<file path="config.mk">
export PLATFORM = asap7
export DESIGN_NAME = store_buffer
export DESIGN_NICKNAME = d
export VERILOG_FILES = /design/src/rtl/sb_pkg.sv /design/src/rtl/sb_forward.sv /design/src/rtl/store_buffer.sv
export SDC_FILE = /design/constraint.sdc
export NUM_CORES = 1
export LEC_CHECK = 0
export BUFFER_PORTS_ARGS = -buffer_cell BUFx2_ASAP7_75t_R
export CAP_MARGIN = 20
export CORE_MARGIN = 1
export CORE_UTILIZATION = 61
export CORNER = TC
export CTS_BUF_LIST = BUFx16f_ASAP7_75t_R
export CTS_CLUSTER_DIAMETER = 40
export DETAILED_ROUTE_END_ITERATION = 10
export PLACE_DENSITY = 0.9
export SYNTH_ARGS = -nofsm -noshare
export SYNTH_HDL_FRONTEND = slang
export SYNTH_SLANG_ARGS = --single-unit
</file>
<file path="constraint.sdc">
# times in ps, capacitances in fF
create_clock -name clk -period 630 [get_ports clk]
set_clock_uncertainty 20 [all_clocks]
set_input_delay 126 -clock clk [delete_from_list [all_inputs] [get_ports clk]]
set_output_delay 126 -clock clk [all_outputs]
set_load 2 [all_outputs]
</file>
<file path="src/rtl/sb_pkg.sv">
// sb_pkg: shared constants and the buffer entry type for the store buffer.
//   SB_DEPTH : number of posted-write entries (power of 2, >= 2)
//   SB_AW    : core word-address width
//   SB_DW    : data width
//   sb_entry_t : one buffered store {addr, data}
package sb_pkg;

    localparam int SB_DEPTH = 4;
    localparam int SB_AW    = 7;
    localparam int SB_DW    = 32;

    typedef struct packed {
        logic [SB_AW-1:0] addr;
        logic [SB_DW-1:0] data;
    } sb_entry_t;

endpackage

</file>
<file path="src/rtl/sb_forward.sv">
// sb_forward: combinational store-to-load forwarding lookup.
//   i_entries : buffer storage array
//   i_valid   : per-slot valid mask
//   i_tail    : tail pointer; slots are scanned oldest-to-youngest starting at tail
//   i_addr    : load word address
//   o_hit     : some valid entry matches i_addr
//   o_data    : data of the youngest matching entry (0 when no hit)
module sb_forward
    import sb_pkg::*;
#(
    parameter int DEPTH = SB_DEPTH,
    localparam int PW   = $clog2(DEPTH)
) (
    input  sb_entry_t         i_entries [DEPTH],
    input  logic [DEPTH-1:0]  i_valid,
    input  logic [PW-1:0]     i_tail,
    input  logic [SB_AW-1:0]  i_addr,
    output logic              o_hit,
    output logic [SB_DW-1:0]  o_data
);

    logic [PW-1:0] w_idx;

    // Slot tail+k has age k: tail itself is the oldest possible slot and
    // tail-1 the youngest. Scanning k upward lets later matches overwrite
    // earlier ones, so the youngest match wins.
    always_comb begin
        o_hit  = 1'b0;
        o_data = '0;
        w_idx  = '0;
        for (int k = 0; k < DEPTH; k++) begin
            w_idx = i_tail + PW'(k);
            if (i_valid[w_idx] && (i_entries[w_idx].addr == i_addr)) begin
                o_hit  = 1'b1;
                o_data = i_entries[w_idx].data;
            end
        end
    end

endmodule

</file>
<file path="src/rtl/store_buffer.sv">
// store_buffer: posted-write FIFO between the core data port and backing SRAM.
//   clk, rst_n          : clock, asynchronous active-low reset
//   CEN, WEN, OEN, A, D : core port (CEN low = access, WEN low = store, OEN low = drive Q)
//   Q                   : load data (forwarded from the buffer or taken from bk_rdata)
//   stall               : store presented while full; core holds PC and re-presents
//   bk_raddr, bk_rdata  : combinational backing read port
//   bk_wreq, bk_waddr, bk_wdata, bk_wack : backing write drain handshake
// AW and DW must match the package widths, since entries are stored as sb_entry_t.
module store_buffer
    import sb_pkg::*;
#(
    parameter int DEPTH = SB_DEPTH,
    parameter int AW    = SB_AW,
    parameter int DW    = SB_DW
) (
    input  logic          clk,
    input  logic          rst_n,
    input  logic          CEN,
    input  logic          WEN,
    input  logic          OEN,
    input  logic [AW-1:0] A,
    input  logic [DW-1:0] D,
    output logic [DW-1:0] Q,
    output logic          stall,
    output logic [AW-1:0] bk_raddr,
    input  logic [DW-1:0] bk_rdata,
    output logic          bk_wreq,
    output logic [AW-1:0] bk_waddr,
    output logic [DW-1:0] bk_wdata,
    input  logic          bk_wack
);

    localparam int            PW       = $clog2(DEPTH);
    localparam logic [PW:0]   FULL_CNT = (PW+1)'(DEPTH);

    sb_entry_t        r_entries [DEPTH];
    logic [PW-1:0]    r_head;
    logic [PW-1:0]    r_tail;
    logic [PW:0]      r_count;

    logic             w_store;
    logic             w_load;
    logic             w_full;
    logic             w_push;
    logic             w_pop;
    logic [DEPTH-1:0] w_valid;
    logic [PW-1:0]    w_off;
    logic             w_hit;
    logic [DW-1:0]    w_fwd_data;

    assign w_store = !CEN && !WEN;
    assign w_load  = !CEN &&  WEN && !OEN;
    assign w_full  = (r_count == FULL_CNT);

    // Stall depends on the current count only: a pop in the same cycle does
    // not make room for the store; the core re-presents it next cycle.
    assign stall   = w_store && w_full;
    assign w_push  = w_store && !w_full;

    // Drain handshake: bk_wreq is a valid that stays high with bk_waddr and
    // bk_wdata held stable until the posedge on which bk_wack is also high;
    // that edge is the transfer. bk_wack with bk_wreq low has no effect.
    assign bk_wreq  = (r_count != '0);
    assign w_pop    = bk_wreq && bk_wack;
    assign bk_waddr = r_entries[r_head].addr;
    assign bk_wdata = r_entries[r_head].data;
    assign bk_raddr = A;

    // A slot is live when its distance from head (mod DEPTH) is below count.
    always_comb begin
        w_valid = '0;
        w_off   = '0;
        for (int i = 0; i < DEPTH; i++) begin
            w_off      = PW'(i) - r_head;
            w_valid[i] = ({1'b0, w_off} < r_count);
        end
    end

    sb_forward #(
        .DEPTH (DEPTH)
    ) u_forward (
        .i_entries (r_entries),
        .i_valid   (w_valid),
        .i_tail    (r_tail),
        .i_addr    (A),
        .o_hit     (w_hit),
        .o_data    (w_fwd_data)
    );

    assign Q = w_load ? (w_hit ? w_fwd_data : bk_rdata) : '0;

    always_ff @(posedge clk or negedge rst_n) begin
        if (!rst_n) begin
            r_head  <= '0;
            r_tail  <= '0;
            r_count <= '0;
            for (int i = 0; i < DEPTH; i++) begin
                r_entries[i] <= '0;
            end
        end else begin
            if (w_push) begin
                r_entries[r_tail] <= sb_entry_t'{addr: A, data: D};
                r_tail            <= r_tail + 1'b1;
            end
            if (w_pop) begin
                r_head <= r_head + 1'b1;
            end
            case ({w_push, w_pop})
                2'b10:   r_count <= r_count + 1'b1;
                2'b01:   r_count <= r_count - 1'b1;
                default: r_count <= r_count;
            endcase
        end
    end

endmodule

</file>
<file path="asap7_excerpts/config.mk">
# Some lines of asap7/config.mk
# The design's config.mk overrides what is set with ?=.
export DONT_USE_CELLS          = *x1p*_ASAP7* *xp*_ASAP7*
export DONT_USE_CELLS          += SDF* ICG*
export MIN_ROUTING_LAYER       ?= M2
export MIN_CLK_ROUTING_LAYER   ?= M4
export MAX_ROUTING_LAYER       ?= M7
</file>
<file path="asap7_excerpts/tech.lef">
# Some lines of asap7/lef/asap7_tech_1x_201209.lef
LAYER M2
  TYPE ROUTING ;
  DIRECTION HORIZONTAL ;
  WIDTH 0.018 ;
  PITCH 0.045 0.036 ;
END M2
LAYER M3
  TYPE ROUTING ;
  DIRECTION VERTICAL ;
  PITCH 0.036 ;
  WIDTH 0.018 ;
END M3
LAYER M4
  TYPE ROUTING ;
  DIRECTION HORIZONTAL ;
  PITCH 0.048 ;
  WIDTH 0.024 ;
END M4
LAYER M5
  TYPE ROUTING ;
  DIRECTION VERTICAL ;
  PITCH 0.048 ;
  WIDTH 0.024 ;
END M5
LAYER M6
  TYPE ROUTING ;
  DIRECTION HORIZONTAL ;
  PITCH 0.064 ;
  WIDTH 0.032 ;
END M6
LAYER M7
  TYPE ROUTING ;
  DIRECTION VERTICAL ;
  PITCH 0.064 ;
  WIDTH 0.032 ;
  TYPE ROUTING ;
  DIRECTION VERTICAL ;
END M7
# Some lines of asap7/lef/asap7sc7p5t_28_R_1x_220121a.lef
SITE asap7sc7p5t
  CLASS CORE ;
  SIZE 0.054 BY 0.270 ;
END asap7sc7p5t
</file>
<file path="asap7_excerpts/setRC.tcl">
# Some lines of asap7/setRC.tcl
# kohm/um and fF/um, for estimates until the routed wires are extracted.
set_layer_rc -layer M2 -resistance 4.62311E-02 -capacitance 1.84542E-01
set_layer_rc -layer M3 -resistance 3.63251E-02 -capacitance 1.53955E-01
set_layer_rc -layer M4 -resistance 2.03083E-02 -capacitance 1.89434E-01
set_layer_rc -layer M5 -resistance 1.93005E-02 -capacitance 1.71593E-01
set_layer_rc -layer M6 -resistance 1.18619E-02 -capacitance 1.76146E-01
set_layer_rc -layer M7 -resistance 1.25311E-02 -capacitance 1.47030E-01
set_wire_rc -signal -resistance 3.23151E-02 -capacitance 1.73323E-01
set_wire_rc -clock -resistance 5.13971E-02 -capacitance 1.44549E-01
</file>
<file path="asap7_excerpts/cells.lib">
/* An excerpt, not the whole library; the values are those that the flow read. It holds, for a
   selection of cell families, the type with the most total area after synthesis of run 1. Some
   cells of the worst setup path after synthesis of run 1 are included. Some of that path's arcs
   have their delay table, with only the index points near the path's slews and loads. Where several
   tables fit an arc's edges, the slowest sets its delay; tables that set no delay on this path are
   left out. Units and nominal conditions, the same in each file, are given once. Everything else is
   left out. */
/* asap7/lib/NLDM/asap7sc7p5t_AO_RVT_TT_nldm_211120.lib.gz */
library (asap7sc7p5t_AO_RVT_TT_nldm_211120) {
  delay_model : table_lookup;
  capacitive_load_unit (1,ff);
  leakage_power_unit : "1pW";
  time_unit : "1ps";
  voltage_unit : "1V";
  input_threshold_pct_fall : 50;
  input_threshold_pct_rise : 50;
  nom_temperature : 25;
  nom_voltage : 0.7;
  output_threshold_pct_fall : 50;
  output_threshold_pct_rise : 50;
  slew_lower_threshold_pct_fall : 10;
  slew_lower_threshold_pct_rise : 10;
  slew_upper_threshold_pct_fall : 90;
  slew_upper_threshold_pct_rise : 90;
  operating_conditions (PVT_0P7V_25C) {
    process : 1;
    temperature : 25;
    voltage : 0.7;
  }
  lu_table_template (delay_template_7x7_x1) {
    variable_1 : input_net_transition;
    variable_2 : total_output_net_capacitance;
  }
  cell (AO21x1_ASAP7_75t_R) {
    area : 0.08748;
    leakage_power () {
      value : 121.333;
    }
    pin (Y) {
      direction : output;
      function : "(A1 * A2) + (B)";
    }
    pin (A1) {
      direction : input;
      capacitance : 0.556025;
    }
    pin (A2) {
      direction : input;
      capacitance : 0.57002;
    }
    pin (B) {
      direction : input;
      capacitance : 0.570737;
    }
  }
  cell (AO22x1_ASAP7_75t_R) {
    area : 0.13122;
    pin (Y) {
      direction : output;
      function : "(A1 * A2) + (B1 * B2)";
      timing () {
        related_pin : "A2";
        timing_sense : positive_unate;
        timing_type : combinational;
        when : "(A1 * !B1 * B2)";
        cell_fall (delay_template_7x7_x1) {
          index_1 ("5, 10");
          index_2 ("0.72, 1.44");
          values ( \
            "24.6323, 27.9206", \
            "25.9338, 29.2303" \
          );
        }
      }
    }
    pin (A1) {
      direction : input;
      capacitance : 0.373286;
    }
    pin (A2) {
      direction : input;
      capacitance : 0.408576;
    }
    pin (B1) {
      direction : input;
      capacitance : 0.396932;
    }
    pin (B2) {
      direction : input;
      capacitance : 0.423442;
    }
  }
}
/* asap7/lib/NLDM/asap7sc7p5t_INVBUF_RVT_TT_nldm_220122.lib.gz */
library (asap7sc7p5t_INVBUF_RVT_TT_nldm_211120) {
  lu_table_template (delay_template_7x7_x1) {
    variable_1 : input_net_transition;
    variable_2 : total_output_net_capacitance;
  }
  cell (BUFx2_ASAP7_75t_R) {
    area : 0.0729;
    pin (Y) {
      direction : output;
      function : "A";
      timing () {
        related_pin : "A";
        timing_sense : positive_unate;
        timing_type : combinational;
        cell_rise (delay_template_7x7_x1) {
          index_1 ("5, 10");
          index_2 ("1.44, 2.88, 5.76");
          values ( \
            "17.1391, 20.4947, 26.5415", \
            "18.9382, 22.2233, 28.3809" \
          );
        }
      }
    }
    pin (A) {
      direction : input;
      capacitance : 0.534279;
    }
  }
}
/* asap7/lib/NLDM/asap7sc7p5t_SEQ_RVT_TT_nldm_220123.lib */
library (asap7sc7p5t_SEQ_RVT_TT_nldm_220123) {
  cell (DFFASRHQNx1_ASAP7_75t_R) {
    area : 0.37908;
    leakage_power () {
      value : 288.555;
    }
    pin (QN) {
      direction : output;
      function : "IQN";
    }
    pin (CLK) {
      direction : input;
      capacitance : 0.462899;
    }
    pin (D) {
      direction : input;
      capacitance : 0.561679;
    }
    pin (RESETN) {
      direction : input;
      capacitance : 0.73979;
    }
    pin (SETN) {
      direction : input;
      capacitance : 1.07945;
    }
    ff (IQN,IQNN) {
      clear : "!SETN";
      clocked_on : "CLK";
      next_state : "!D";
      preset : "!RESETN";
    }
  }
}
/* asap7/lib/NLDM/asap7sc7p5t_SIMPLE_RVT_TT_nldm_211120.lib.gz */
library (asap7sc7p5t_SIMPLE_RVT_TT_nldm_211120) {
  lu_table_template (delay_template_7x7_x1) {
    variable_1 : input_net_transition;
    variable_2 : total_output_net_capacitance;
  }
  cell (NOR2x1_ASAP7_75t_R) {
    area : 0.08748;
    leakage_power () {
      value : 82.0628;
    }
    pin (Y) {
      direction : output;
      function : "(!A * !B)";
      timing () {
        related_pin : "B";
        timing_sense : negative_unate;
        timing_type : combinational;
        cell_fall (delay_template_7x7_x1) {
          index_1 ("20, 40");
          index_2 ("0.72, 1.44, 2.88");
          values ( \
            "11.6821, 14.8341, 19.867", \
            "15.2783, 19.5744, 26.2043" \
          );
        }
      }
    }
    pin (A) {
      direction : input;
      capacitance : 1.00136;
    }
    pin (B) {
      direction : input;
      capacitance : 1.01718;
    }
  }
  cell (OR4x1_ASAP7_75t_R) {
    area : 0.10206;
    pin (Y) {
      direction : output;
      function : "(A) + (B) + (C) + (D)";
      timing () {
        related_pin : "B";
        timing_sense : positive_unate;
        timing_type : combinational;
        cell_fall (delay_template_7x7_x1) {
          index_1 ("10, 20");
          index_2 ("1.44, 2.88");
          values ( \
            "39.434, 46.0291", \
            "41.6042, 48.1986" \
          );
        }
      }
    }
    pin (A) {
      direction : input;
      capacitance : 0.596175;
    }
    pin (B) {
      direction : input;
      capacitance : 0.551855;
    }
    pin (C) {
      direction : input;
      capacitance : 0.547777;
    }
    pin (D) {
      direction : input;
      capacitance : 0.567232;
    }
  }
}
</file>
# Word level (Yosys, flattened, before mapping)
# Cells that the tools add are included.
[op_classes] add_sub_neg=10 magnitude_cmp=14 n_eq_ne=7 mux=37 bitwise=5 n_reduce_logical=17
[ops] cell="39-bit two-way mux" count=11
[ops] cell="39-bit binary-select mux with 2-bit select" count=5
[ops] cell="32-bit two-way mux" count=6
[ops] cell="156-bit bitwise mux" count=1
[ops] cell="39-bit demux with 2-bit select" count=1
[ops] cell="7-bit == test" count=4
[ops] cell="3-bit >= comparator (second input constant)" count=5
[ops] cell="2-bit NOT with 3-bit output" count=5
[ops] cell="2-bit by 3-bit less-than comparator with 1-bit output" count=4
[ops] cell="2-bit by 3-bit less-than comparator with 1-bit output (second input constant)" count=4
[ops] cell="1-bit logical AND" count=11
[ops] cell="1-bit binary-select mux with 2-bit select" count=4
[ops] cell="1-bit two-way mux" count=8
[ops] cell="3-bit one-hot mux with 2 select lines" count=1
[ops] cell="2-bit by 1-bit adder with 2-bit output (second input constant)" count=2
[ops] cell="2-bit adder (second input constant)" count=2
[ops] cell="1-bit logical NOT" count=4
[ops] cell="1-bit by 2-bit subtractor with 2-bit output (first input constant)" count=2
[ops] cell="2-bit subtractor (first input constant)" count=2
[ops] cell="3-bit by 1-bit adder with 3-bit output (second input constant)" count=1
[ops] cell="3-bit == test (second input constant)" count=1
[ops] cell="3-bit by 1-bit less-than comparator with 1-bit output (second input constant)" count=1
[ops] cell="3-bit nonzero test" count=1
[ops] cell="3-bit by 1-bit subtractor with 3-bit output (second input constant)" count=1
[ops] cell="other kinds (3)" count=3
[word_totals] reg_bits=163 in_bits=77 output_inout_bits=80 elab_cells=101

# Longest topological paths before layout
# Gate-level depths: netlist of run 1.
[logic_depth] word_depth=12 depth_mapped=12 mapped_depth_nobuf=9

# By module
# From an unflattened synthesis of run 1, not the netlist that was laid out.
[hier_totals] hier_cells=2001 hier_area_um2=224.765
[by_module_without_submodules] mod="store_buffer" n_inst=1 cells_per_inst=1068 area_each_um2=135.492 seq_area_each_um2=61.790
[by_module_without_submodules] mod="sb_forward" n_inst=1 cells_per_inst=933 area_each_um2=89.273 seq_area_each_um2=0.000

# Worst setup path before layout of run 1
# OpenSTA, ideal clock, no wires.
[synth_timing] path_type="input to output" from="in A[0]" to="out Q[1]" t_arrival_ps=431.0 required_time_ps=484.0 path_slack_ps=53.0 cell_stages=11 path_buffers=2 path_cell_list="BUFx2 -> NOR2x1 -> OA211x2 -> AO21x1 -> OR3x1 -> OR4x1 -> OR3x1 -> AND4x2 -> BUFx6f -> AO22x1 -> AO21x2"
[synth_via] elab_chain_cells=8 word_cells_on_any_way=18 cone_classes="eq/ne: 4; mux: 10; reduce/logical: 4"
[synth_lines] item="start, declared" line_no="store_buffer.sv:21" rtl="input logic [AW-1:0] A,"
[synth_lines] item="7-bit == test" line_no="sb_forward.sv:33" rtl="if (i_valid[w_idx] && (i_entries[w_idx].addr == i_addr)) begin"
[synth_lines] item="1-bit logical AND" line_no="sb_forward.sv:33"
[synth_lines] item="32-bit two-way mux / 1-bit two-way mux (equally long branches) (4 in a row)" line_no="sb_forward.sv:33"
[synth_lines] item="32-bit two-way mux * (2 in a row)" line_no="store_buffer.sv:90" rtl="assign Q = w_load ? (w_hit ? w_fwd_data : bk_rdata) : '0;"
[synth_lines] item="end, declared" line_no="store_buffer.sv:23" rtl="output logic [DW-1:0] Q,"
# Every way passes the cells marked *; elsewhere a longest branch is shown, timed or not.

# Final worst setup path of run 1
[layout_timing] from="reg r_tail[0]" to="out Q[13]"
[layout_via] elab_chain_cells=12 word_cells_on_any_way=45 cone_classes="add/sub: 3; eq/ne: 4; mux: 30; bitwise: 4; reduce/logical: 4"
[layout_lines] item="start, declared" line_no="store_buffer.sv:38" rtl="logic [PW-1:0] r_tail;"
[layout_lines] item="start signal, assigned" line_no="store_buffer.sv:103" rtl="r_tail <= r_tail + 1'b1;"
[layout_lines] item="2-bit by 1-bit adder with 2-bit output / 2-bit NOT with 3-bit output (equally long branches)" line_no="sb_forward.sv:32, sb_forward.sv:33, sb_forward.sv:35"
[layout_lines] item="2-bit NOT with 3-bit output (not written as such) / 39-bit binary-select mux with 2-bit select (equally long branches)" line_no="sb_forward.sv:33, sb_forward.sv:35"
[layout_lines] item="39-bit binary-select mux with 2-bit select / 39-bit two-way mux (equally long branches)" line_no="sb_forward.sv:33, sb_forward.sv:35"
[layout_lines] item="39-bit two-way mux (not written as such)" line_no="sb_forward.sv:33"
[layout_lines] item="39-bit two-way mux (not written as such) / 7-bit == test (equally long branches)" line_no="sb_forward.sv:33"
[layout_lines] item="7-bit == test / 1-bit logical AND (equally long branches)" line_no="sb_forward.sv:33"
[layout_lines] item="1-bit logical AND (tied with other cells)" line_no="sb_forward.sv:33"
[layout_lines] item="32-bit two-way mux / 1-bit two-way mux (equally long branches) (3 in a row)" line_no="sb_forward.sv:33"
[layout_lines] item="32-bit two-way mux * (2 in a row)" line_no="store_buffer.sv:90"
# Every way passes the cells marked *; elsewhere a longest branch is shown, timed or not. The select of a mux whose other input is x is not followed.

# Cells and area after synthesis of run 1, for the excerpt's cell types
[synth_cell_usage] cell="DFFASRHQNx1" count=163 total_area_um2=61.790
[synth_cell_usage] cell="AO21x1" count=475 total_area_um2=41.553
[synth_cell_usage] cell="NOR2x1" count=231 total_area_um2=20.208
[synth_cell_usage] cell="BUFx2" count=165 total_area_um2=12.028
[synth_cell_usage] cell="AO22x1" count=32 total_area_um2=4.199
[synth_cell_usage] cell="OR4x1" count=5 total_area_um2=0.510
[synth_cell_usage] cell="types not in the excerpt (30)" count=713 total_area_um2=69.488
[synth_cell_usage] cell="total" count=1784 total_area_um2=209.777

# Cell delays on the worst setup path before layout of run 1
# OpenSTA, ideal clock, no wires.
[synth_launch] path_type="input to output" input_arrival_ps=126.0
[synth_arcs] cell="BUFx2" pins="A -> Y" edges="rise -> rise" input_slew_ps=0.0 output_load_fF=5.36 arc_delay_ps=23.9
[synth_arcs] cell="NOR2x1" pins="B -> Y" edges="rise -> fall" input_slew_ps=27.2 output_load_fF=0.40 arc_delay_ps=11.4
[synth_arcs] cell="OA211x2" pins="C -> Y" edges="fall -> fall" input_slew_ps=17.9 output_load_fF=0.57 arc_delay_ps=38.9
[synth_arcs] cell="AO21x1" pins="B -> Y" edges="fall -> fall" input_slew_ps=12.6 output_load_fF=0.59 arc_delay_ps=22.2
[synth_arcs] cell="OR3x1" pins="A -> Y" edges="fall -> fall" input_slew_ps=9.1 output_load_fF=0.55 arc_delay_ps=25.8
[synth_arcs] cell="OR4x1" pins="B -> Y" edges="fall -> fall" input_slew_ps=10.8 output_load_fF=1.90 arc_delay_ps=41.7
[synth_arcs] cell="OR3x1" pins="A -> Y" edges="fall -> fall" input_slew_ps=22.3 output_load_fF=2.13 arc_delay_ps=36.7
[synth_arcs] cell="AND4x2" pins="C -> Y" edges="fall -> fall" input_slew_ps=21.3 output_load_fF=4.43 arc_delay_ps=29.5
[synth_arcs] cell="BUFx6f" pins="A -> Y" edges="fall -> fall" input_slew_ps=18.8 output_load_fF=4.09 arc_delay_ps=21.8
[synth_arcs] cell="AO22x1" pins="A2 -> Y" edges="fall -> fall" input_slew_ps=9.5 output_load_fF=0.57 arc_delay_ps=25.1
[synth_arcs] cell="AO21x2" pins="B -> Y" edges="fall -> fall" input_slew_ps=10.4 output_load_fF=2.00 arc_delay_ps=28.1
[synth_path_end] t_arrival_ps=431.0 required_time_ps=484.0 path_slack_ps=53.0

==> results of run 1 <==
==> layer usage <==
metal | vias up | track usage (%) | share of wire, %
M7 | - | 0.132 | 0.099
M6 | 4 | 0 | 0.020
M5 | 8 | 3.52 | 3.2
M4 | 173 | 3.20 | 16
M3 | 1507 | 30.5 | 52
M2 | 9057 | 31.5 | 29
M1 | 6391 | - | -
==> Yosys cell counts, types with 5 or more instances <==
cell type    instances
AO22x1              32
OA21x2             139
XOR2x2              21
AOI21x1             10
AND3x1              22
INVx1               89
BUFx2              165
OR4x1                5
BUFx6f               6
NOR2x1             231
AND2x2              49
OA211x2            120
OA22x2              11
OR3x1               10
AO21x1             475
DFFASRHQNx1        163
NAND2x1            188
XNOR2x2             15
==> worst max-delay path, delay by kind of cell (launching register included) <==
| kind | cells | cell delay (ps) |
|---|---|---|
| buffers and inverters | 4 | 95 |
| and+or+nand+nor | 5 | 155 |
| DFF | 1 | 64 |
| AOI/OAI and AO/OA | 4 | 118 |
==> sequential cells by signal, summed over array words and instances (netlist names) <==
signal     count
r_count        3
r_entries    156
r_head         2
r_tail         2
==> cell type report <==
type,count,area share (%)
sequential,163,26.6
timing repair buffer,211,7.82
clock inverter,15,0.501
clock buffer,17,2.34
multi-input combinational,1353,56.2
inverter,91,1.77
tie,163,3.07
timing repair inverter,1,0.0251
tap,136,1.71
==> worst max-delay path by stage <==
stage               endpoint                  start  cells after the start  slack [ps]
floorplan               Q[1]                   A[0]                     11          53
global placement       Q[13]                   A[0]                     11          13
detailed placement     Q[13]                   A[0]                     11          11
CTS                    Q[13]  r_tail[0]$_DFFE_PN0P_                     14         -16
global route           Q[13]  r_tail[0]$_DFFE_PN0P_                     13         -28
finish                 Q[13]  r_tail[0]$_DFFE_PN0P_                     13         -17
==> power breakdown <==
| part | internal (mW) | leakage (nW) | switching [mW] |
|---|---|---|---|
| clock | 0.194 | 9.98 | 0.139 |
| sequential | 0.532 | 28.2 | 0.205 |
| combinational | 1.17 | 133 | 1.08 |
| total | 1.90 | 171 | 1.43 |
==> through the flow <==
step           power, mW  cells  cell area, µm²  util [%]  hold slack [ps]
5_1_grt             3.43   2150             233      68.6             58.7
2_1_floorplan       2.66   1946             217         -             54.3
3_5_place_dp        2.91   2102             223      65.8             56.7
3_3_place_gp        2.87   2102             223      65.8             56.8
6_report            3.32   2150             233      68.6             57.3
4_1_cts             3.29   2148             232      68.5             56.9
==> cells by family (layout without fill, tap and decap cells) <==
group                     after synthesis  count (layout)  share of synthesized area [%]
buffers and inverters                 267             335                           8.35
other                                   1             163                         0.0209
AOI/OAI and AO/OA                     800             800                           37.5
and+or+nand+nor                       514             514                           21.7
DFF                                   163             163                           29.5
xor gates and xnor gates               39              39                           3.00
==> timing repair <==
item,4_1_cts,5_1_grt
hold buffers,0,0
pin swaps,5,9
resized for setup,40,6
setup buffers,9,2
endpoints found under the hold margin,0,0
setup endpoints to repair,32,32
gates cloned,5,0
==> metrics.md, run 1 <==
| Metric | Value |
|---|---|
| DRT Pass-1 Iters | `7` |
| Final setup viols | `32` |
| Peak supply drop | `6.17 mV` |
| Setup ws final | `-17.3 ps` |
| Place WS | `11.2 ps` |
| Worst path cell trace | `BUFx6f -> BUFx12f -> NAND2x2 -> OA211x2 -> AO21x1 -> OR3x1 -> OR4x1 -> OR3x1 -> AND4x2 -> BUFx12f -> AO22x1 -> AO21x1 -> BUFx3` |
| Slew Limit Fails | `0` |
| Worst endpoint required time | `484 ps` |
| Ys async rst share | `100%` |
| CTS buffer count | `17` |
| Max Cap Viol | `0` |
| Worst skew pair latency | `62 ps` |
| Share of layout cells above drive strength 1 | `30.4%` |
| ANT nets after route | `0` |
| RR Startpoint | `r_tail[1]$_DFFE_PN0P_` |
| Crit path time final | `647 ps` |
| Routed wire per std cell | `2.34 µm` |
| H-tree levels | `4` |
| Largest net degree at the start of global routing | `198` |
| Area of the multi-input gates | `131 µm²` |
| Hold Crit Class | `reg -> reg` |
| Die width | `20.5 µm` |
| GRT Overall Usage | `14.2%` |
| Worst path slowest cell | `DFFASRHQNx1` |
| Clock Tree Buf Depth | `2` |
| Crit Reg-Reg Endpoint | `r_entries[52]$_DFFE_PN0P_` |
| Commonest non-fill, non-tap cell in the layout | `AO21x1` |
| Setup TNS | `-429 ps` |
| Area of the die | `422 µm²` |
| CP Capture Type | `primary output` |
| M2 WL | `1460 µm` |
| Mean post-synth cell area | `0.118 µm²` |
| Seq cells post-synth | `163` |
| Leak | `171 nW` |
| Sequential share of the synthesized area | `29.5%` |
| Post-DP HPWL | `3180 µm` |
| WHS Endpoint | `r_entries[127]$_DFFE_PN0P_` |
| Critical Path Max Stage Delay | `64 ps` |
| Core ar. | `339 µm²` |
| Top Ports | `157` |
| Fmax achieved | `1.54 GHz` |
| Grt ovf | `0` |
| Routed M4 length | `794 µm` |
| Power density over the cells | `14300 nW/µm²` |
| First-pass GRT wire length | `7860 µm` |
| Distinct cells, synth | `36` |
| Hold path cells | `2` |
| Die Height | `20.5 µm` |
| Fillers | `1670` |
| Synth-to-layout area growth | `10.9%` |
| Vias in the first global route | `15598` |
| Most frequent cells in the layout | `475 x AO21x1, 231 x NOR2x1, 184 x NAND2x1, 163 x DFFASRHQNx1, 163 x TIEHIx1` |
| Routed vias | `17140` |
| FF-to-FF setup slack | `150 ps` |
| Ranking of synthesized cells by area | `DFFASRHQNx1 29%, AO21x1 20%, NOR2x1 9.6%` |
| Cells on worst reg2reg path | `7` |
| Leading area contributor after synthesis | `DFFASRHQNx1` |
| Root Buffer | `BUFx16f` |
| Ys flop type | `DFFASRHQNx1` |
| Final Cycle Share | `103%` |
| Worst slew margin | `23.9%` |
| Inserted Diodes | `0` |
| RSZ-0062 raised after global routing | `yes` |
| Crit Path Class | `reg -> out` |
| WL M3 | `2600 µm` |
| Synth Cell Area | `210 µm²` |
| Final WL | `5030 µm` |
| Port-buffer cells | `156` |
| CTS tree | `built` |
| Final GP Congestion | `0.567` |
| Seq. cell area | `61.8 µm²` |
| Post-synth top area share | `29.5%` |
| Initial core utilization | `61.9%` |
| Vias per cell | `7.97` |
| Yosys warns | `1` |
| Fin. Hold Viols | `0` |
| Crit start category | `register` |
| CP arrival | `501 ps` |
| DRC Markers | `0` |
| # clock sinks | `163` |
| Worst-margin pin slew | `243 ps` |
| Failing checks | `setup timing` |
| Final nets | `2078` |
| Cells after synthesis | `1784` |
| Status | `finished with violations` |
| Clock transition at path regs | `13 ps` |
| HP Start | `r_entries[127]$_DFFE_PN0P_` |
| Rows | `68` |
| DRT iter0 DRCs | `424` |
| Crit-path max FO | `25` |
Note: power is estimated with default switching activity, not from simulation.
==> run 2, diff against run 1 <==
--- a/config.mk
+++ b/config.mk
@@ -5,15 +5,16 @@
 export SDC_FILE = /design/constraint.sdc
 export NUM_CORES = 1
 export LEC_CHECK = 0
+export ABC_AREA = 1
 export BUFFER_PORTS_ARGS = -buffer_cell BUFx2_ASAP7_75t_R
 export CAP_MARGIN = 20
 export CORE_MARGIN = 1
-export CORE_UTILIZATION = 61
+export CORE_UTILIZATION = 62
 export CORNER = TC
 export CTS_BUF_LIST = BUFx16f_ASAP7_75t_R
 export CTS_CLUSTER_DIAMETER = 40
 export DETAILED_ROUTE_END_ITERATION = 10
-export PLACE_DENSITY = 0.9
+export PLACE_DENSITY = 0.91
 export SYNTH_ARGS = -nofsm -noshare
 export SYNTH_HDL_FRONTEND = slang
 export SYNTH_SLANG_ARGS = --single-unit
==> metrics.md, run 2 <==
| Metric | Value |
|---|---|
| # clock sinks | `163` |
| GRT Overall Usage | `14.9%` |
| Final Cycle Share | `102%` |
| Switching power share of the total | `49.1%` |
| FF-to-FF setup slack | `167 ps` |
| Vias per cell | `7.81` |
| Rows | `73` |
| HP Start | `r_entries[96]$_DFFE_PN0P_` |
| Worst setup startpoint | `r_tail[0]$_DFFE_PN0P_` |
| Cts hold-fix bufs | `0` |
| Die Height | `21.8 µm` |
| Final Cell Area | `272 µm²` |
| Initial core utilization | `62.4%` |
| Worst skew pair latency | `61 ps` |
| Max Cap Viol | `0` |
| Failing checks | `setup timing` |
| Sequential power share | `18.2%` |
| H-tree levels | `4` |
| Grt ovf | `0` |
| Top reg by flops | `r_entries` |
| Synth-to-layout area growth | `12.0%` |
| Commonest non-fill, non-tap cell in the layout | `NOR2x1` |
| Mean post-synth cell area | `0.111 µm²` |
| Ys async rst share | `100%` |
| Leading area contributor after synthesis | `DFFASRHQNx1` |
| Port-buffer cells | `156` |
| Largest net degree at the start of global routing | `112` |
| Die width | `21.8 µm` |
| Setup TNS | `-237 ps` |
| Hold path cells | `2` |
| Routed vias | `20203` |
| Sequential share of the synthesized area | `25.4%` |
| WHS Endpoint | `r_entries[96]$_DFFE_PN0P_` |
| CP top delay family | `buffers and inverters` |
| Buf+Inv Stages, Crit Path | `5` |
| DRT iter0 DRCs | `432` |
| Crit Reg-Reg Endpoint | `r_entries[85]$_DFFE_PN0P_` |
| RR Startpoint | `r_tail[1]$_DFFE_PN0P_` |
| Hold Crit Class | `reg -> reg` |
| Crit start category | `register` |
| Worst endpoint required time | `484 ps` |
| Fin Hold WS | `58.9 ps` |
| Count leader, synth | `NOR2x1` |
| Root Buffer | `BUFx16f` |
| Worst slew margin | `35.0%` |
| CTS buffer count | `17` |
| Final setup viols | `32` |
| Worst path cell trace | `BUFx3 -> XOR2x2 -> BUFx6f -> OAI21x1 -> NAND2x1 -> XOR2x2 -> NOR2x1 -> NAND3x1 -> NOR2x2 -> BUFx6f -> BUFx12f -> AND2x2 -> AOI21x1 -> AOI21x1 -> BUFx3` |
| Final WL | `6020 µm` |
| Final GP Congestion | `0.580` |
| Final nets | `2507` |
| Fin. Hold Viols | `0` |
| Peak supply drop | `6.53 mV` |
| RSZ-0062 raised after global routing | `yes` |
| Vias in the first global route | `18606` |
| Comb pwr share | `72.4%` |
| Clock transition at path regs | `14 ps` |
| CP arrival | `495 ps` |
| Cells on worst reg2reg path | `7` |
| CP Capture Type | `primary output` |
| Crit Path Class | `reg -> out` |
| Worst-margin pin slew | `208 ps` |
| Leak | `212 nW` |
| Largest regs | `r_entries: 156 flops, r_count: 3 flops` |
| Final std cells w/o fill | `2588` |
| DRT Pass-1 Iters | `4` |
| Share of layout cells above drive strength 1 | `21.4%` |
| Top Ports | `157` |
| First-pass GRT wire length | `9230 µm` |
| Clk network pwr share | `9.3%` |
| Switching power | `1.77 mW` |
| Ranking of synthesized cells by area | `DFFASRHQNx1 25%, NOR2x1 16%, AO21x1 15%` |
| Core ar. | `390 µm²` |
| Cells after synthesis | `2191` |
| ANT nets after route | `0` |
| Fmax achieved | `1.56 GHz` |
| Crit path time final | `641 ps` |
| Slew Limit Fails | `0` |
| Inserted Diodes | `0` |
| Max reg flops | `156` |
| Synth Cell Area | `243 µm²` |
| Setup ws final | `-10.6 ps` |
| Crit-path max FO | `14` |
| Post-synth top area share | `25.4%` |
| Internal power | `1.83 mW` |
| Fillers | `1735` |
| Worst path slowest cell | `DFFASRHQNx1` |
| Routed wire per std cell | `2.33 µm` |
| Final Power | `3.60 mW` |
| Most frequent cells in the layout | `441 x NOR2x1, 416 x AO21x1, 246 x INVx1, 169 x AND2x2` |
| Synth top cells by count | `446 x NOR2x1, 416 x AO21x1, 244 x INVx1, 173 x AND2x2, 163 x DFFASRHQNx1` |
| Status | `finished with violations` |
| Seq cells post-synth | `163` |
| Post-Place Cell Area | `257 µm²` |
| CTS tree | `built` |
| Area of the die | `475 µm²` |
| Power density over the cells | `13200 nW/µm²` |
| Clock Tree Buf Depth | `2` |
| Post-DP HPWL | `3870 µm` |
| DRC Markers | `0` |
| Distinct cells, synth | `28` |
| Critical Path Max Stage Delay | `75 ps` |
| Ys flop type | `DFFASRHQNx1` |
| Yosys warns | `1` |
| DP Cell Count | `2526` |
## run 2: layout make-up
type                    instances  area (µm²)  area share [%]
clock inverters                14        1.33           0.488
tie cells                     163        7.13            2.62
multi-input cells            1599         157            57.7
clock buffers                  17        5.45            2.01
flip-flops and latches        163        61.8            22.7
inverters                     247        11.3            4.15
well taps                     146        4.26            1.57
repair buffers                239        23.8            8.76
## run 2: worst max-delay path by stage
stage / endpoint / slack, ps / cells past startpoint
finish: Q[20] / -11 / 15
global route: Q[20] / -25 / 16
global placement: Q[20] / 14 / 13
CTS: Q[20] / -7 / 15
detailed placement: Q[27] / 3 / 16
floorplan: Q[10] / 92 / 11
## run 2: through the flow
| stage | worst slack, ps | utilization, % |
|---|---|---|
| detailed placement | 3.28 | 66.0 |
| floorplan | 91.6 | - |
| global route | -24.6 | 69.8 |
| global placement | 13.9 | 66.0 |
| finish | -10.6 | 69.8 |
| CTS | -6.82 | 69.2 |
## run 2: what timing repair did
action / CTS / global route
setup buffers: 13 / 9
endpoints found under the setup margin: 32 / 32
gates resized for setup: 96 / 25
pin swaps: 8 / 8
cloned: 6 / 3
## run 2: logic make-up (layout without fill, tap and decap cells)
family	count (synthesis)	after routing	share of synthesized area, %
buffers and inverters	428	517	10.5
other	1	163	0.0180
DFF	163	163	25.4
xor gates and xnor gates	15	15	0.996
and+or+nand+nor	827	827	31.2
AOI/OAI and AO/OA	757	757	31.8
## run 2: metal layers
layer | GRT usage [%] | up-vias | wire length [µm]
M7 | 0 | - | 0
M6 | 0 | 0 | 0
M5 | 3.39 | 0 | 194
M4 | 3.10 | 184 | 976
M3 | 32.9 | 1896 | 3150
M2 | 32.8 | 10733 | 1700
M1 | - | 7390 | -
## run 2: tightest hold or removal path: stages (launching register included)
cell	delay, ps
DFFASRHQNx1	58
INVx1	13
AO21x1	21
## run 2: power groups by stage
stage          combinational (mW)  clock (mW)  sequential (mW)
6_report                     2.61       0.336            0.657
5_1_grt                      2.71       0.346            0.665
4_1_cts                      2.53       0.335            0.652
3_5_place_dp                 2.45           0            0.657
3_3_place_gp                 2.40           0            0.652
2_1_floorplan                2.20           0            0.626
==> run 3, diff against run 2 <==
--- a/config.mk
+++ b/config.mk
@@ -11,7 +11,7 @@
 export CORE_MARGIN = 1
 export CORE_UTILIZATION = 62
 export CORNER = TC
-export CTS_BUF_LIST = BUFx16f_ASAP7_75t_R
+export CTS_BUF_LIST = BUFx4_ASAP7_75t_R BUFx8_ASAP7_75t_R BUFx16f_ASAP7_75t_R
 export CTS_CLUSTER_DIAMETER = 40
 export DETAILED_ROUTE_END_ITERATION = 10
 export PLACE_DENSITY = 0.91
==> metrics.md, run 3 (synthesis results as in run 2) <==
| Metric | Value |
|---|---|
| Final setup viols | `32` |
| Routed M4 length | `1020 µm` |
| Slew Limit Fails | `0` |
| Cts hold-fix bufs | `0` |
| Status | `finished with violations` |
| Post-Place Cell Area | `257 µm²` |
| Clock transition at path regs | `16 ps` |
| Crit start category | `register` |
| Crit path time final | `710 ps` |
| Worst endpoint required time | `484 ps` |
| CP Capture Type | `primary output` |
| Leak | `217 nW` |
| H-tree levels | `4` |
| Critical Path Max Stage Delay | `76 ps` |
| Inserted Diodes | `0` |
| Fin Hold WS | `8.49 ps` |
| Setup ws final | `-80.2 ps` |
| Crit-path max FO | `21` |
| Power density over the cells | `13300 nW/µm²` |
| WL M3 | `3230 µm` |
| Vias in the first global route | `18593` |
| Share of layout cells above drive strength 1 | `22.7%` |
| Die Height | `21.8 µm` |
| Top reg by flops | `r_entries` |
| Final Cycle Share | `113%` |
| Final Cell Area | `275 µm²` |
| DRC Markers | `0` |
| Seq. cell area | `61.8 µm²` |
| Fillers | `1678` |
| Final GP Congestion | `0.580` |
| Final std cells w/o fill | `2612` |
| Max reg flops | `156` |
| Fmax achieved | `1.41 GHz` |
| Area of the multi-input gates | `158 µm²` |
| Routed wire per std cell | `2.36 µm` |
| FF-to-FF setup slack | `154 ps` |
| ANT nets after route | `0` |
| Port-buffer cells | `156` |
| Hold Crit Class | `in -> async` |
| Failing checks | `setup timing` |
| Place WS | `3.28 ps` |
| Fin util | `70.6%` |
| Rows | `73` |
| RSZ-0062 raised after global routing | `yes` |
| Core ar. | `390 µm²` |
| Initial core utilization | `62.4%` |
| Largest net degree at the start of global routing | `112` |
| DRT Pass-1 Iters | `4` |
| Peak supply drop | `6.26 mV` |
| Final nets | `2531` |
| Vias per cell | `7.74` |
| Area of the die | `475 µm²` |
| Post-DP HPWL | `3870 µm` |
| Grt ovf | `0` |
| # clock sinks | `163` |
| GRT Overall Usage | `15.0%` |
| CTS tree | `built` |
| Clock Tree Buf Depth | `2` |
| Crit Path Class | `reg -> out` |
| CP arrival | `564 ps` |
| Commonest non-fill, non-tap cell in the layout | `NOR2x1` |
| Largest regs | `r_entries: 156 flops, r_count: 3 flops` |
| CTS buffer count | `17` |
| First-pass GRT wire length | `9270 µm` |
| Top Ports | `157` |
| Most frequent cells in the layout | `430 x NOR2x1, 416 x AO21x1, 244 x INVx1, 170 x AND2x2` |
| Synth-to-layout area growth | `13.3%` |
| Worst path slowest cell | `DFFASRHQNx1` |
| Worst-margin pin slew | `246 ps` |
| Die width | `21.8 µm` |
| DRT iter0 DRCs | `524` |
| Final WL | `6170 µm` |
| Worst path cell trace | `BUFx6f -> CKINVDCx8 -> BUFx12f -> NAND2x1 -> AOI21x1 -> OAI21x1 -> NAND2x1 -> NAND2x1 -> NOR2x1 -> NAND3x2 -> BUFx6f -> OAI21x1 -> NOR2x2 -> BUFx12f -> AOI21x1 -> AOI21x1 -> BUFx2` |
| Root Buffer | `BUFx4` |
| Fin. Hold Viols | `0` |
| Worst skew pair latency | `109 ps` |
| Routed vias | `20219` |
| M2 WL | `1700 µm` |
| Worst slew margin | `23.1%` |
| DP Cell Count | `2526` |
| Max Cap Viol | `0` |
==> run 3: path summary, 6_finish.rpt <==
path,end,startpoint,cells after the start
max,Q[18],r_tail[0]$_DFFE_PN0P_,17
min,r_entries[97]$_DFFE_PN0P_,rst_n,1
max reg2reg,r_entries[138]$_DFFE_PN0P_,r_tail[1]$_DFFE_PN0P_,7
min reg2reg,r_entries[86]$_DFFE_PN0P_,r_entries[86]$_DFFE_PN0P_,2
max in group asynchronous,r_entries[32]$_DFFE_PN0P_,rst_n,2
min in group clk,r_count[2]$_DFFE_PN0P_,bk_wack,4
==> run 3: final cells by class <==
cell class                 instances  area share (%)
clock buffer                      19            1.98
clock inverter                    12           0.450
inverter                         247            4.16
multi-input combinational       1599            57.3
sequential                       163            22.5
tap                              146            1.55
tie                              163            2.59
timing repair buffer             263            9.56
==> run 3: per-stage QoR <==
stage | TNS, ps | power [mW]
floorplan | 0 | 2.83
global placement | 0 | 3.05
detailed placement | 0 | 3.10
CTS | -1638 | 3.52
global route | -3313 | 3.79
finish | -2412 | 3.67
==> run 3: metal layers <==
metal,global-route usage (%),part of all wire [%],vias up
M5,3.29,3.4,4
M3,33.4,52,1950
M2,32.7,28,10622
M4,3.23,17,204
M6,0,0.032,0
M1,-,-,7439
M7,0,0,-
==> run 3: where the power goes <==
group / total [mW] / internal (mW) / switching (mW)
Combinational: 2.68 / 1.18 / 1.50
Clock: 0.337 / 0.195 / 0.142
Sequential: 0.656 / 0.501 / 0.155
==> run 3: what timing repair did <==
action,CTS,global route
setup buffers,18,27
setup endpoints to repair,32,52
pin swaps,7,5
gates cloned,6,4
endpoints found under the hold margin,0,0
gates resized for setup,93,41
==> run 3: worst max-delay path: cells and delay by family, from the launching register on <==
family | cells | cell delay, ps
flops | 1 | 76
buf+inv | 6 | 155
simple gates | 6 | 132
compound gates | 5 | 76
